**src/rtl/hazard_ctrl.sv**
```systemverilog
// Pipeline hazard controller: tracks E/M/W destinations and Tnew, emits forwarding selects and the D-stage stall.
// Latency: stall and F_* are combinational from registered stage state and the D inputs; state updates each clk edge.
// Backpressure: stall freezes PC and F/D and inserts a bubble into E, while M and W keep advancing.
//
// Ports: clk/reset (synchronous, active-high); A1_D/A2_D/A3_D, Tuse_rs_D/Tuse_rt_D, kind_D,
//        md_start_D and md_use_D describe the D instruction; stall, F_RS_D, F_RT_D, F_RS_E,
//        F_RT_E, F_RT_M drive the pipeline; md_busy reports a running multiply/divide.
module hazard_ctrl #(
   parameter int MULT_CYC = 5,
   parameter int DIV_CYC  = 10
) (
   input  logic       clk,
   input  logic       reset,
   input  logic [4:0] A1_D,
   input  logic [4:0] A2_D,
   input  logic [4:0] A3_D,
   input  logic [1:0] Tuse_rs_D,
   input  logic [1:0] Tuse_rt_D,
   input  logic [1:0] kind_D,
   input  logic [1:0] md_start_D,
   input  logic       md_use_D,
   output logic       stall,
   output logic [2:0] F_RS_D,
   output logic [2:0] F_RT_D,
   output logic [2:0] F_RS_E,
   output logic [2:0] F_RT_E,
   output logic [2:0] F_RT_M,
   output logic       md_busy
);

   localparam int CW = $clog2(DIV_CYC + 1);
   localparam logic [CW-1:0] MULT_LD = CW'(MULT_CYC);
   localparam logic [CW-1:0] DIV_LD  = CW'(DIV_CYC);

   localparam logic [1:0] K_NONE = 2'b00;
   localparam logic [1:0] K_PC8  = 2'b01;
   localparam logic [1:0] K_ALU  = 2'b10;
   localparam logic [1:0] K_DM   = 2'b11;

   // stage state
   logic [4:0]    a1_e_q, a2_e_q, a3_e_q, a2_m_q, a3_m_q, a3_w_q;
   logic [1:0]    kind_e_q, tnew_e_q, mdop_e_q, kind_m_q, tnew_m_q, kind_w_q;
   logic [CW-1:0] cnt_q;

   logic [4:0]    a1_e_d, a2_e_d, a3_e_d, a2_m_d, a3_m_d, a3_w_d;
   logic [1:0]    kind_e_d, tnew_e_d, mdop_e_d, kind_m_d, tnew_m_d, kind_w_d;
   logic [CW-1:0] cnt_d;

   // A source register must wait if a producer still needs more cycles than the consumer can tolerate.
   function automatic logic reg_hazard(input logic [4:0] a, input logic [1:0] tuse);
      reg_hazard = (a != 5'd0) &&
                   (((a == a3_e_q) && (tnew_e_q > tuse)) ||
                    ((a == a3_m_q) && (tnew_m_q > tuse)));
   endfunction

   // D select: nearest matching stage wins even when it cannot forward yet (stall covers it).
   function automatic logic [2:0] fwd_d(input logic [4:0] a);
      fwd_d = 3'd0;
      if (a == 5'd0) begin
         fwd_d = 3'd0;
      end else if (a == a3_e_q) begin
         fwd_d = (kind_e_q == K_PC8) ? 3'd1 : 3'd0;
      end else if (a == a3_m_q) begin
         if (tnew_m_q == 2'd0)
            fwd_d = (kind_m_q == K_PC8) ? 3'd2 : (kind_m_q == K_ALU) ? 3'd3 : 3'd0;
      end else if (a == a3_w_q) begin
         // a load in W is covered by register-file write-through, hence 000
         fwd_d = (kind_w_q == K_PC8) ? 3'd4 : (kind_w_q == K_ALU) ? 3'd5 : 3'd0;
      end
   endfunction

   function automatic logic [2:0] fwd_e(input logic [4:0] a);
      fwd_e = 3'd0;
      if (a == 5'd0) begin
         fwd_e = 3'd0;
      end else if (a == a3_m_q) begin
         if (tnew_m_q == 2'd0)
            fwd_e = (kind_m_q == K_PC8) ? 3'd1 : (kind_m_q == K_ALU) ? 3'd2 : 3'd0;
      end else if (a == a3_w_q) begin
         fwd_e = (kind_w_q == K_PC8) ? 3'd3 : (kind_w_q == K_ALU) ? 3'd4 : 3'd5;
      end
   endfunction

   always_comb begin
      stall   = reg_hazard(A1_D, Tuse_rs_D) || reg_hazard(A2_D, Tuse_rt_D) ||
                (md_use_D && ((cnt_q != '0) || (mdop_e_q != 2'b00)));
      md_busy = (cnt_q != '0);
      F_RS_D  = fwd_d(A1_D);
      F_RT_D  = fwd_d(A2_D);
      F_RS_E  = fwd_e(a1_e_q);
      F_RT_E  = fwd_e(a2_e_q);
      F_RT_M  = 3'd0;
      if ((a2_m_q != 5'd0) && (a2_m_q == a3_w_q))
         F_RT_M = (kind_w_q == K_PC8) ? 3'd1 : (kind_w_q == K_ALU) ? 3'd2 : 3'd3;
   end

   always_comb begin
      a1_e_d   = A1_D;
      a2_e_d   = A2_D;
      a3_e_d   = (kind_D == K_NONE) ? 5'd0 : A3_D;
      kind_e_d = kind_D;
      mdop_e_d = md_start_D;
      case (kind_D)
         K_ALU:   tnew_e_d = 2'd1;
         K_DM:    tnew_e_d = 2'd2;
         default: tnew_e_d = 2'd0;
      endcase
      if (stall) begin
         a1_e_d   = 5'd0;
         a2_e_d   = 5'd0;
         a3_e_d   = 5'd0;
         kind_e_d = K_NONE;
         tnew_e_d = 2'd0;
         mdop_e_d = 2'b00;
      end

      a2_m_d   = a2_e_q;
      a3_m_d   = a3_e_q;
      kind_m_d = kind_e_q;
      tnew_m_d = (tnew_e_q == 2'd0) ? 2'd0 : tnew_e_q - 2'd1;

      a3_w_d   = a3_m_q;
      kind_w_d = kind_m_q;

      // a new operation entering E restarts the count even if one is still running
      if (mdop_e_q == 2'b01)
         cnt_d = MULT_LD;
      else if (mdop_e_q != 2'b00)
         cnt_d = DIV_LD;
      else if (cnt_q != '0)
         cnt_d = cnt_q - CW'(1);
      else
         cnt_d = cnt_q;
   end

   always_ff @(posedge clk) begin
      if (reset) begin
         a1_e_q   <= 5'd0;
         a2_e_q   <= 5'd0;
         a3_e_q   <= 5'd0;
         kind_e_q <= 2'd0;
         tnew_e_q <= 2'd0;
         mdop_e_q <= 2'd0;
         a2_m_q   <= 5'd0;
         a3_m_q   <= 5'd0;
         kind_m_q <= 2'd0;
         tnew_m_q <= 2'd0;
         a3_w_q   <= 5'd0;
         kind_w_q <= 2'd0;
         cnt_q    <= '0;
      end else begin
         a1_e_q   <= a1_e_d;
         a2_e_q   <= a2_e_d;
         a3_e_q   <= a3_e_d;
         kind_e_q <= kind_e_d;
         tnew_e_q <= tnew_e_d;
         mdop_e_q <= mdop_e_d;
         a2_m_q   <= a2_m_d;
         a3_m_q   <= a3_m_d;
         kind_m_q <= kind_m_d;
         tnew_m_q <= tnew_m_d;
         a3_w_q   <= a3_w_d;
         kind_w_q <= kind_w_d;
         cnt_q    <= cnt_d;
      end
   end

endmodule
```
**config.mk**
```make
export PLATFORM = ihp-sg13g2
export DESIGN_NAME = hazard_ctrl
export DESIGN_NICKNAME = d
export VERILOG_FILES = /design/src/rtl/hazard_ctrl.sv
export SDC_FILE = /design/constraint.sdc
export NUM_CORES = 1
export LEC_CHECK = 0
export ABC_AREA = 1
export BUFFER_PORTS_ARGS = -buffer_cell sg13g2_buf_2
export CAP_MARGIN = 20
export CELL_PAD_IN_SITES_DETAIL_PLACEMENT = 0
export CELL_PAD_IN_SITES_GLOBAL_PLACEMENT = 1
export CORE_MARGIN = 35
export CORE_UTILIZATION = 45
export CTS_BUF_LIST = sg13g2_buf_4 sg13g2_buf_8 sg13g2_buf_16
export DETAILED_ROUTE_END_ITERATION = 12
export GPL_TIMING_DRIVEN = 0
export PLACE_DENSITY_LB_ADDON = 0.08
export SETUP_SLACK_MARGIN = 0.3
export SYNTH_ARGS = -nofsm -noshare
export SYNTH_HDL_FRONTEND = slang
export SYNTH_SLANG_ARGS = --single-unit
```
**constraint.sdc**
```tcl
create_clock -name clk -period 1.3 [get_ports clk]
set_clock_uncertainty 0.1 [all_clocks]
set_input_delay 0.26 -clock clk [delete_from_list [all_inputs] [get_ports clk]]
set_output_delay 0.26 -clock clk [all_outputs]
set_load 0.01 [all_outputs]
```
==> results of run 1 <==
path summary, 6_finish.rpt:
check                                 start           to  slack (ps)  depth (start not counted)
worst max-delay path              a3_w_q[4]    F_RS_D[0]        -310                          9
worst min-delay path                  reset     cnt_q[0]          50                          2
worst max register to register    a3_m_q[3]    a3_e_q[2]        -130                         13
worst min register to register  kind_e_q[0]  kind_m_q[0]         190                          1
layer usage:
metal / vias to the layer above / track usage / routed length, µm
Metal2: 1024 / 0.122 / 6290
Metal3: 55 / 0.0699 / 4340
Metal1: 1323 / - / -
Metal5: - / 0 / 0
Metal4: 0 / 0 / 328
cells in the mapped netlist, types with 5 or more instances:
| cell | instances | area [µm²] |
|---|---|---|
| nor2b_2 | 7 | 88.9 |
| nor4_1 | 8 | 87.1 |
| a21oi_1 | 10 | 90.7 |
| nor3_2 | 6 | 98.0 |
| nand2_2 | 5 | 54.4 |
| o21ai_1 | 8 | 72.6 |
| nand2_1 | 30 | 218 |
| xnor2_1 | 26 | 377 |
| xor2_1 | 17 | 247 |
| nor2_2 | 12 | 131 |
| nor2b_1 | 11 | 99.8 |
| buf_1 | 7 | 50.8 |
| inv_1 | 47 | 256 |
| dfrbpq_1 | 46 | 2250 |
| nor2_1 | 44 | 319 |
| nand3_1 | 15 | 136 |
| nor3_1 | 19 | 172 |
through the flow:
step | TNS (ps) | instance area [µm²] | setup WS [ps]
after detailed placement | -8390 | 5920 | -426
after global placement | -5200 | 5890 | -255
after floorplan | 0 | 5530 | 125
after global routing | -9280 | 6730 | -429
after CTS | -4160 | 6440 | -297
final | -5870 | 6730 | -313
cell families after synthesis:
family	after synthesis	share of synthesized area
AND/OR/NAND/NOR	166	0.299
buffers and inverters	60	0.0802
AO/OA/AOI/OAI	22	0.0424
flip-flops	46	0.450
XOR/XNOR	43	0.125
other	2	0.00290
final cells by class:
cell class,instances,area share
Multi-Input combinational cell,231,0.385
Sequential cell,46,0.339
Timing Repair Buffer,77,0.127
Tie cell,47,0.0507
Inverter,50,0.0464
Buffer,10,0.0264
Clock buffer,9,0.0194
Clock inverter,7,0.00566
where the power goes:
part           internal [mW]  switching [mW]
combinational          0.443           0.434
clock                  0.271           0.326
sequential              2.07          0.0621
repair_timing:
item                                    4_1_cts  5_1_grt
hold endpoints to repair                      0        0
resized for setup                            29       23
hold buffers                                  0        0
pin swaps                                    26       23
setup buffers                                17       16
endpoints found under the setup margin       37       37
layout by cell type, fill, tap and decap left out, drive strengths merged, types with 15 or more instances in the layout:
| cell type | count |
|---|---|
| nor2 | 56 |
| tiehi | 46 |
| nor2b | 18 |
| inv | 57 |
| xor2 | 17 |
| nor3 | 25 |
| xnor2 | 26 |
| nand2 | 35 |
| buf | 96 |
| dfrbpq | 46 |
| nand3 | 15 |
worst max-delay path, stage by stage (launching register included):
cell      delay (ps)
dfrbpq_2         190
buf_8             80
nand2_2           30
o21ai_1           60
nor3_2           120
nand4_1          180
nor2_1           110
nor2_1            60
nor3_2            70
buf_2            110
state kept, by name, indices dropped and copies added (netlist names):
| name | flops |
|---|---|
| a1_e_q | 5 |
| a2_e_q | 5 |
| a2_m_q | 5 |
| a3_e_q | 5 |
| a3_m_q | 5 |
| a3_w_q | 5 |
| cnt_q | 4 |
| kind_e_q | 2 |
| kind_m_q | 2 |
| kind_w_q | 2 |
| mdop_e_q | 2 |
| tnew_e_q | 2 |
| tnew_m_q | 2 |
==> impl_metrics.yaml, run 1 <==
outcome:
  status: "finished with violations"
  violations: "setup timing"
logic_synthesis:
  avgSynthCellArea_um2: 14.8
  synth_cell_types: 28
  syn_area_mm2: 0.00500
  yosysWarnings: 1
  synth_flop_cell: "dfrbpq_1"
  netlist_instances: 339
  postSynthRegisterBits: 46
  seq_area_frac_synth: 0.450
layout:
  drive_above_1_share: 0.348
  area_delta_synth_final_pct: 34.5
  n_fill_cell: 599
  num-nets-final: 498
  diodes: 0
  layout.cells.non_filler: 477
  seq_area_mm2: 0.00228
  utilization: 0.627
  multi_input_area_mm2: 0.00259
cts:
  ctsHtreeMaxLevel: 3
  cts_made_buffers: 9
  cts_tree: "built"
  clk_pin_slew_ps: 50
  cts_sinks: 46
  clk_latency_ps: 240
  cts_buffer_depth: 2
  clk_root_buffer_cell: "buf_4"
sta:
  final_max_slew_viol_count: 0
  worstMarginPinSlew_ps: 356
  fin_ws_ps: -313
  grt_setup_unrepaired: "true"
  slew_headroom: 0.858
  max_freq_mhz: 620
  hold_viol: 0
  drv_fanout: 0
  period_needed_ps: 1610
  hold_slack_ps: 50.7
  period_share: 1.24
  finalSetupViolCount: 36
power_and_ir_drop:
  p_per_area_mw_per_mm2: 536
  vdd_drop_max_uv: 5800
  power_mw: 3.61
  p_leak_nw: 282
hold_path:
  hold_class: "input port to flop"
floorplanning:
  die_h_um: 175
  io_pins: 43
  taps: 0
  die_w_um: 175
  initial_core_util: 0.466
  core_region_area_mm2: 0.0107
  dieArea_mm2: 0.0308
  rows: 27
route:
  wirelength_mm: 11.0
  num_vias: 2402
  drtIter0Drc: 105
  viasPerCell: 5.04
  first_pass_iters: 4
  detail-route-antenna-nets: 0
  drt-wirelength-per-cell_um: 23.0
  drc: 0
critical_path:
  crit_arrival_ps: 1250
  crit_type: "flop to primary output"
  worstPathMaxFanout: 5
  worstSetupEndpointType: "primary output"
  start_kind: "flop"
  required_ps: 940
global_routing:
  grt_antenna_before_repair: 0
  grt_pass1_vias: 2405
  grt.overflow.total: 0
  grt.total_usage: 0.0466
  grt_pass1_wl_mm: 16.0
  grt_max_degree: 9
flow_run:
  cap_violations: 0
place:
  dp.cells: 428
  port_buffers: 40
  dpl.hpwl_mm: 8.28
  place_congestion: 0.500
(Power assumes the default switching activity.)
==> inputs of run 2 (changes only) <==
Settings changed: CTS_BUF_LIST sg13g2_buf_4 sg13g2_buf_8 sg13g2_buf_16 to unset.
==> impl_metrics.yaml, run 2 (synthesis results as in run 1) <==
power_and_ir_drop:
  clockPowerShare: 0.173
  power.switching_uw: 821
  switching_share: 0.226
  internal_power_mw: 2.82
  power_mw: 3.64
  pwr-share-seq: 0.586
  p_per_area_mw_per_mm2: 540
  vdd_drop_max_uv: 5990
  p_leak_nw: 283
  pwr-share-comb: 0.241
cts:
  ctsHtreeMaxLevel: 3
  clk_latency_ps: 240
  cts_made_buffers: 9
  cts_tree: "built"
  clk_root_buffer_cell: "buf_4"
  clk_pin_slew_ps: 50
  cts_sinks: 46
  cts_buffer_depth: 2
sta:
  fin_ws_ps: -305
  max_freq_mhz: 623
  hold_viol: 0
  drv_fanout: 0
  slew_headroom: 0.863
  worstMarginPinSlew_ps: 343
  final_max_slew_viol_count: 0
  period_needed_ps: 1610
  finalSetupViolCount: 36
  period_share: 1.23
  grt_setup_unrepaired: "true"
floorplanning:
  core_region_area_mm2: 0.0107
  die_w_um: 175
  taps: 0
  initial_core_util: 0.466
  rows: 27
  io_pins: 43
  die_h_um: 175
  dieArea_mm2: 0.0308
critical_path:
  start_kind: "flop"
  r2r_end: "a3_e_q[0]"
  crit_type: "flop to primary output"
  crit_end: "F_RS_D[0]"
  crit_start: "a3_m_q[2]"
  worstPathMaxFanout: 5
  cpMaxStageDelayCell: "dfrbpq_2"
  critPathMaxStageDelay_ps: 230
  crit_arrival_ps: 1250
  required_ps: 940
  critPathMostFrequentCell: "nor2_1"
  reg2reg_from: "a3_m_q[3]"
  crit_path_cell_trace: "xnor2_1 > nor2b_2 > nand2_2 > nand4_1 > nor2_1 > nor2_1 > nor3_2 > buf_2"
  r2r_setup_slack_ps: -130
  ff2ff_path_depth: 13
  worstSetupEndpointType: "primary output"
place:
  place_congestion: 0.500
  port_buffers: 40
  dpl.hpwl_mm: 8.28
  placed_cell_area_mm2: 0.00592
global_routing:
  grt.overflow.total: 0
  grt_antenna_before_repair: 0
  grt_max_degree: 9
  grt_pass1_wl_mm: 16.0
  grt_pass1_vias: 2403
  grt.total_usage: 0.0467
outcome:
  violations: "setup timing"
  status: "finished with violations"
layout:
  num-nets-final: 498
  final_area_mm2: 0.00673
  diodes: 0
  final_common_cell: "tiehi"
  layout_common_cells: "tiehi (46), inv_1 (44), buf_2 (42)"
  drive_above_1_share: 0.344
  area_delta_synth_final_pct: 34.5
route:
  detail-route-antenna-nets: 0
  drc: 0
  drt-wirelength-per-cell_um: 22.9
  first_pass_iters: 4
  viasPerCell: 5.03
  num_vias: 2399
  drtIter0Drc: 109
  wirelength_mm: 10.9
flow_run:
  cap_violations: 0
hold_path:
  hold_class: "input port to flop"
  min_from: "reset"
[run 2: cell types whose count changed in the layout (fill, tap and decap cells not counted), sizes merged]
| cell | delta |
|---|---|
| inv | -5 |
| buf | +5 |
[run 2: how the worst min path moves through the flow]
| stage | to | slack, ps | cells after the start |
|---|---|---|---|
| 5_1_grt | cnt_q[0] | 20 | 2 |
| 6_report | cnt_q[0] | 50 | 2 |
| 3_3_place_gp | kind_m_q[1] | 170 | 2 |
| 3_5_place_dp | kind_m_q[1] | 180 | 2 |
| 4_1_cts | cnt_q[0] | 40 | 2 |
| 2_1_floorplan | kind_m_q[1] | 150 | 2 |
[run 2: area by class of cell]
class,count,area (µm²)
multi-input combinational,231,2590
sequential,46,2280
clock inverter,2,10.9
tie,47,341
timing repair buffer,77,855
inverter,50,312
clock buffer,14,167
buffer,10,178
fill,597,4000
[run 2: layer usage]
layer / track usage / vias to the layer above / routed length, µm
Metal5: 0 / - / 0
Metal4: 0 / 0 / 307
Metal3: 0.0702 / 49 / 4350
Metal2: 0.122 / 1026 / 6280
Metal1: - / 1324 / -
[run 2: metrics by stage]
stage                      util  hold slack, ps  setup WS [ps]  TNS (ps)  cells
final                     0.627            51.7           -305     -5840    477
after floorplan               -             149            125         0    384
after detailed placement  0.552             175           -426     -8390    428
after global placement    0.549             174           -255     -5200    424
after global routing      0.627            19.6           -431     -9300    477
after CTS                 0.601            39.6           -298     -4160    461
[run 2: power by group through the flow]
stage          Sequential, mW  Combinational [mW]  Clock, mW
2_1_floorplan            2.14               0.468          0
3_3_place_gp             2.15               0.650          0
3_5_place_dp             2.15               0.667          0
4_1_cts                  2.13               0.784      0.652
5_1_grt                  2.14               0.961      0.704
6_report                 2.13               0.875      0.629
[run 2: worst max-delay path: cells and delay by family (launching register included)]
family | cells | cell delay [ps]
buffers and inverters | 1 | 110
XOR/XNOR | 1 | 110
AND/OR/NAND/NOR | 6 | 570
flip-flops | 1 | 230
[run 2: timing repair]
| item | in CTS | in global routing |
|---|---|---|
| pin swaps | 26 | 23 |
| endpoints found under the setup margin | 37 | 37 |
| resized for setup | 29 | 21 |
| setup buffers | 17 | 16 |
| hold buffers | 0 | 0 |
==> inputs of run 3 (changes only) <==
Settings changed: BUFFER_PORTS_ARGS -buffer_cell sg13g2_buf_2 to -buffer_cell sg13g2_buf_4, CORE_MARGIN 35 to 20.
==> impl_metrics.yaml, run 3 (synthesis results as in run 1) <==
hold_path:
  min_from: "reset"
  hold_depth: 2
  hold_class: "input port to flop"
  whs_endpoint: "cnt_q[0]"
route:
  wirelength_mm: 10.5
  drtIter0Drc: 146
  drc: 0
  first_pass_iters: 4
  num_vias: 2389
  detail-route-antenna-nets: 0
  drt-wirelength-per-cell_um: 22.0
  viasPerCell: 5.00
floorplanning:
  dieArea_mm2: 0.0212
  taps: 0
  io_pins: 43
  die_h_um: 145
  rows: 27
  initial_core_util: 0.466
  core_region_area_mm2: 0.0107
  die_w_um: 145
global_routing:
  grt_pass1_wl_mm: 16.3
  grt.overflow.total: 0
  grt_antenna_before_repair: 0
  grt_max_degree: 9
  grt_pass1_vias: 2437
  grt.total_usage: 0.0704
critical_path:
  crit_arrival_ps: 1250
  reg2reg_from: "a3_m_q[4]"
  crit_type: "flop to primary output"
  worstSetupEndpointType: "primary output"
  r2r_setup_slack_ps: -150
  cp.depth: 10
  r2r_end: "a3_e_q[0]"
  start_kind: "flop"
  crit_buf_inv: 3
  critPathTopFamily: "simple AND/OR/NAND/NOR gates"
  required_ps: 940
  critPathMaxStageDelay_ps: 220
  ff2ff_path_depth: 13
  critPathMostFrequentCell: "nor2_2"
  cpMaxStageDelayCell: "dfrbpq_2"
  crit_path_cell_trace: "buf_8 > xor2_1 > nor2_2 > nand2_2 > nand4_1 > buf_2 > nor2_2 > nor3_1 > nor2b_1 > buf_4"
  worstPathMaxFanout: 3
layout:
  seq_area_mm2: 0.00228
  num-nets-final: 500
  layout_common_cells: "tiehi (46), buf_4 (46), inv_1 (44)"
  diodes: 0
  n_fill_cell: 564
  multi_input_area_mm2: 0.00257
  area_delta_synth_final_pct: 38.9
  utilization: 0.648
  drive_above_1_share: 0.341
  layout.cells.non_filler: 478
sta:
  hold_viol: 0
  fin_ws_ps: -315
  slew_headroom: 0.837
  period_share: 1.24
  grt_setup_unrepaired: "true"
  period_needed_ps: 1610
  max_freq_mhz: 619
  finalSetupViolCount: 36
  worstMarginPinSlew_ps: 409
  setup_tns_ps: -6490
  drv_fanout: 0
  final_max_slew_viol_count: 0
place:
  place_congestion: 0.502
  port_buffers: 40
  dpl.hpwl_mm: 7.86
  dp.cells: 428
power_and_ir_drop:
  pwr-share-comb: 0.256
  clockPowerShare: 0.167
  vdd_drop_max_uv: 7670
  pwr-share-seq: 0.577
  switching_share: 0.224
  p_per_area_mw_per_mm2: 532
  p_leak_nw: 281
  power.switching_uw: 829
  internal_power_mw: 2.87
cts:
  cts_tree: "built"
  clk_pin_slew_ps: 50
  clk_latency_ps: 240
  hold_buffers: 0
  ctsHtreeMaxLevel: 3
  cts_sinks: 46
  cts_buffer_depth: 2
  cts_made_buffers: 9
  clk_root_buffer_cell: "buf_4"
flow_run:
  cap_violations: 0
outcome:
  status: "finished with violations"
  violations: "setup timing"
==> run 3: power groups by stage <==
stage | Clock, mW | Sequential, mW | Combinational, mW
CTS | 0.632 | 2.13 | 0.912
global route | 0.688 | 2.14 | 1.03
finish | 0.616 | 2.13 | 0.948
global placement | 0 | 2.15 | 0.694
detailed placement | 0 | 2.15 | 0.716
floorplan | 0 | 2.14 | 0.468
==> run 3: layout make-up <==
| class | count | area share |
|---|---|---|
| plain buffers | 10 | 0.0269 |
| clock inverters | 2 | 0.00157 |
| multi-input cells | 231 | 0.369 |
| repair buffers | 79 | 0.157 |
| flip-flops and latches | 46 | 0.327 |
| tie cells | 47 | 0.0491 |
| inverters | 50 | 0.0454 |
| clock buffers | 13 | 0.0230 |
==> run 3: how the worst max path moves through the flow <==
stage / start / end / slack [ps]
floorplan: A2_D[4] / a1_e_q[0] / 120
global placement: A2_D[0] / F_RT_D[2] / -240
detailed placement: A2_D[4] / a3_e_q[1] / -390
global route: a3_m_q[4] / F_RT_D[0] / -410
finish: a3_m_q[4] / F_RT_D[0] / -310
CTS: a3_w_q[4] / F_RT_D[0] / -320
==> run 3: what timing repair did <==
item / 4_1_cts / 5_1_grt
endpoints found under the setup margin: 37 / 37
pin swaps: 24 / 18
gates resized for setup: 37 / 16
setup buffers: 25 / 10
==> run 3: routing by layer <==
layer   track usage  routed length, µm
Metal2        0.195               6130
Metal3       0.0992               4130
Metal4            0                254
Metal5            0                  0
==> run 3: metrics by stage <==
step / power, mW / setup slack (ps) / hold WS (ps) / cell area, µm²
global route: 3.85 / -414 / 29.4 / 6950
CTS: 3.67 / -317 / 43.4 / 6800
floorplan: 2.60 / 125 / 149 / 5530
detailed placement: 2.87 / -394 / 170 / 6140
finish: 3.70 / -315 / 49.7 / 6950
global placement: 2.85 / -235 / 168 / 6110
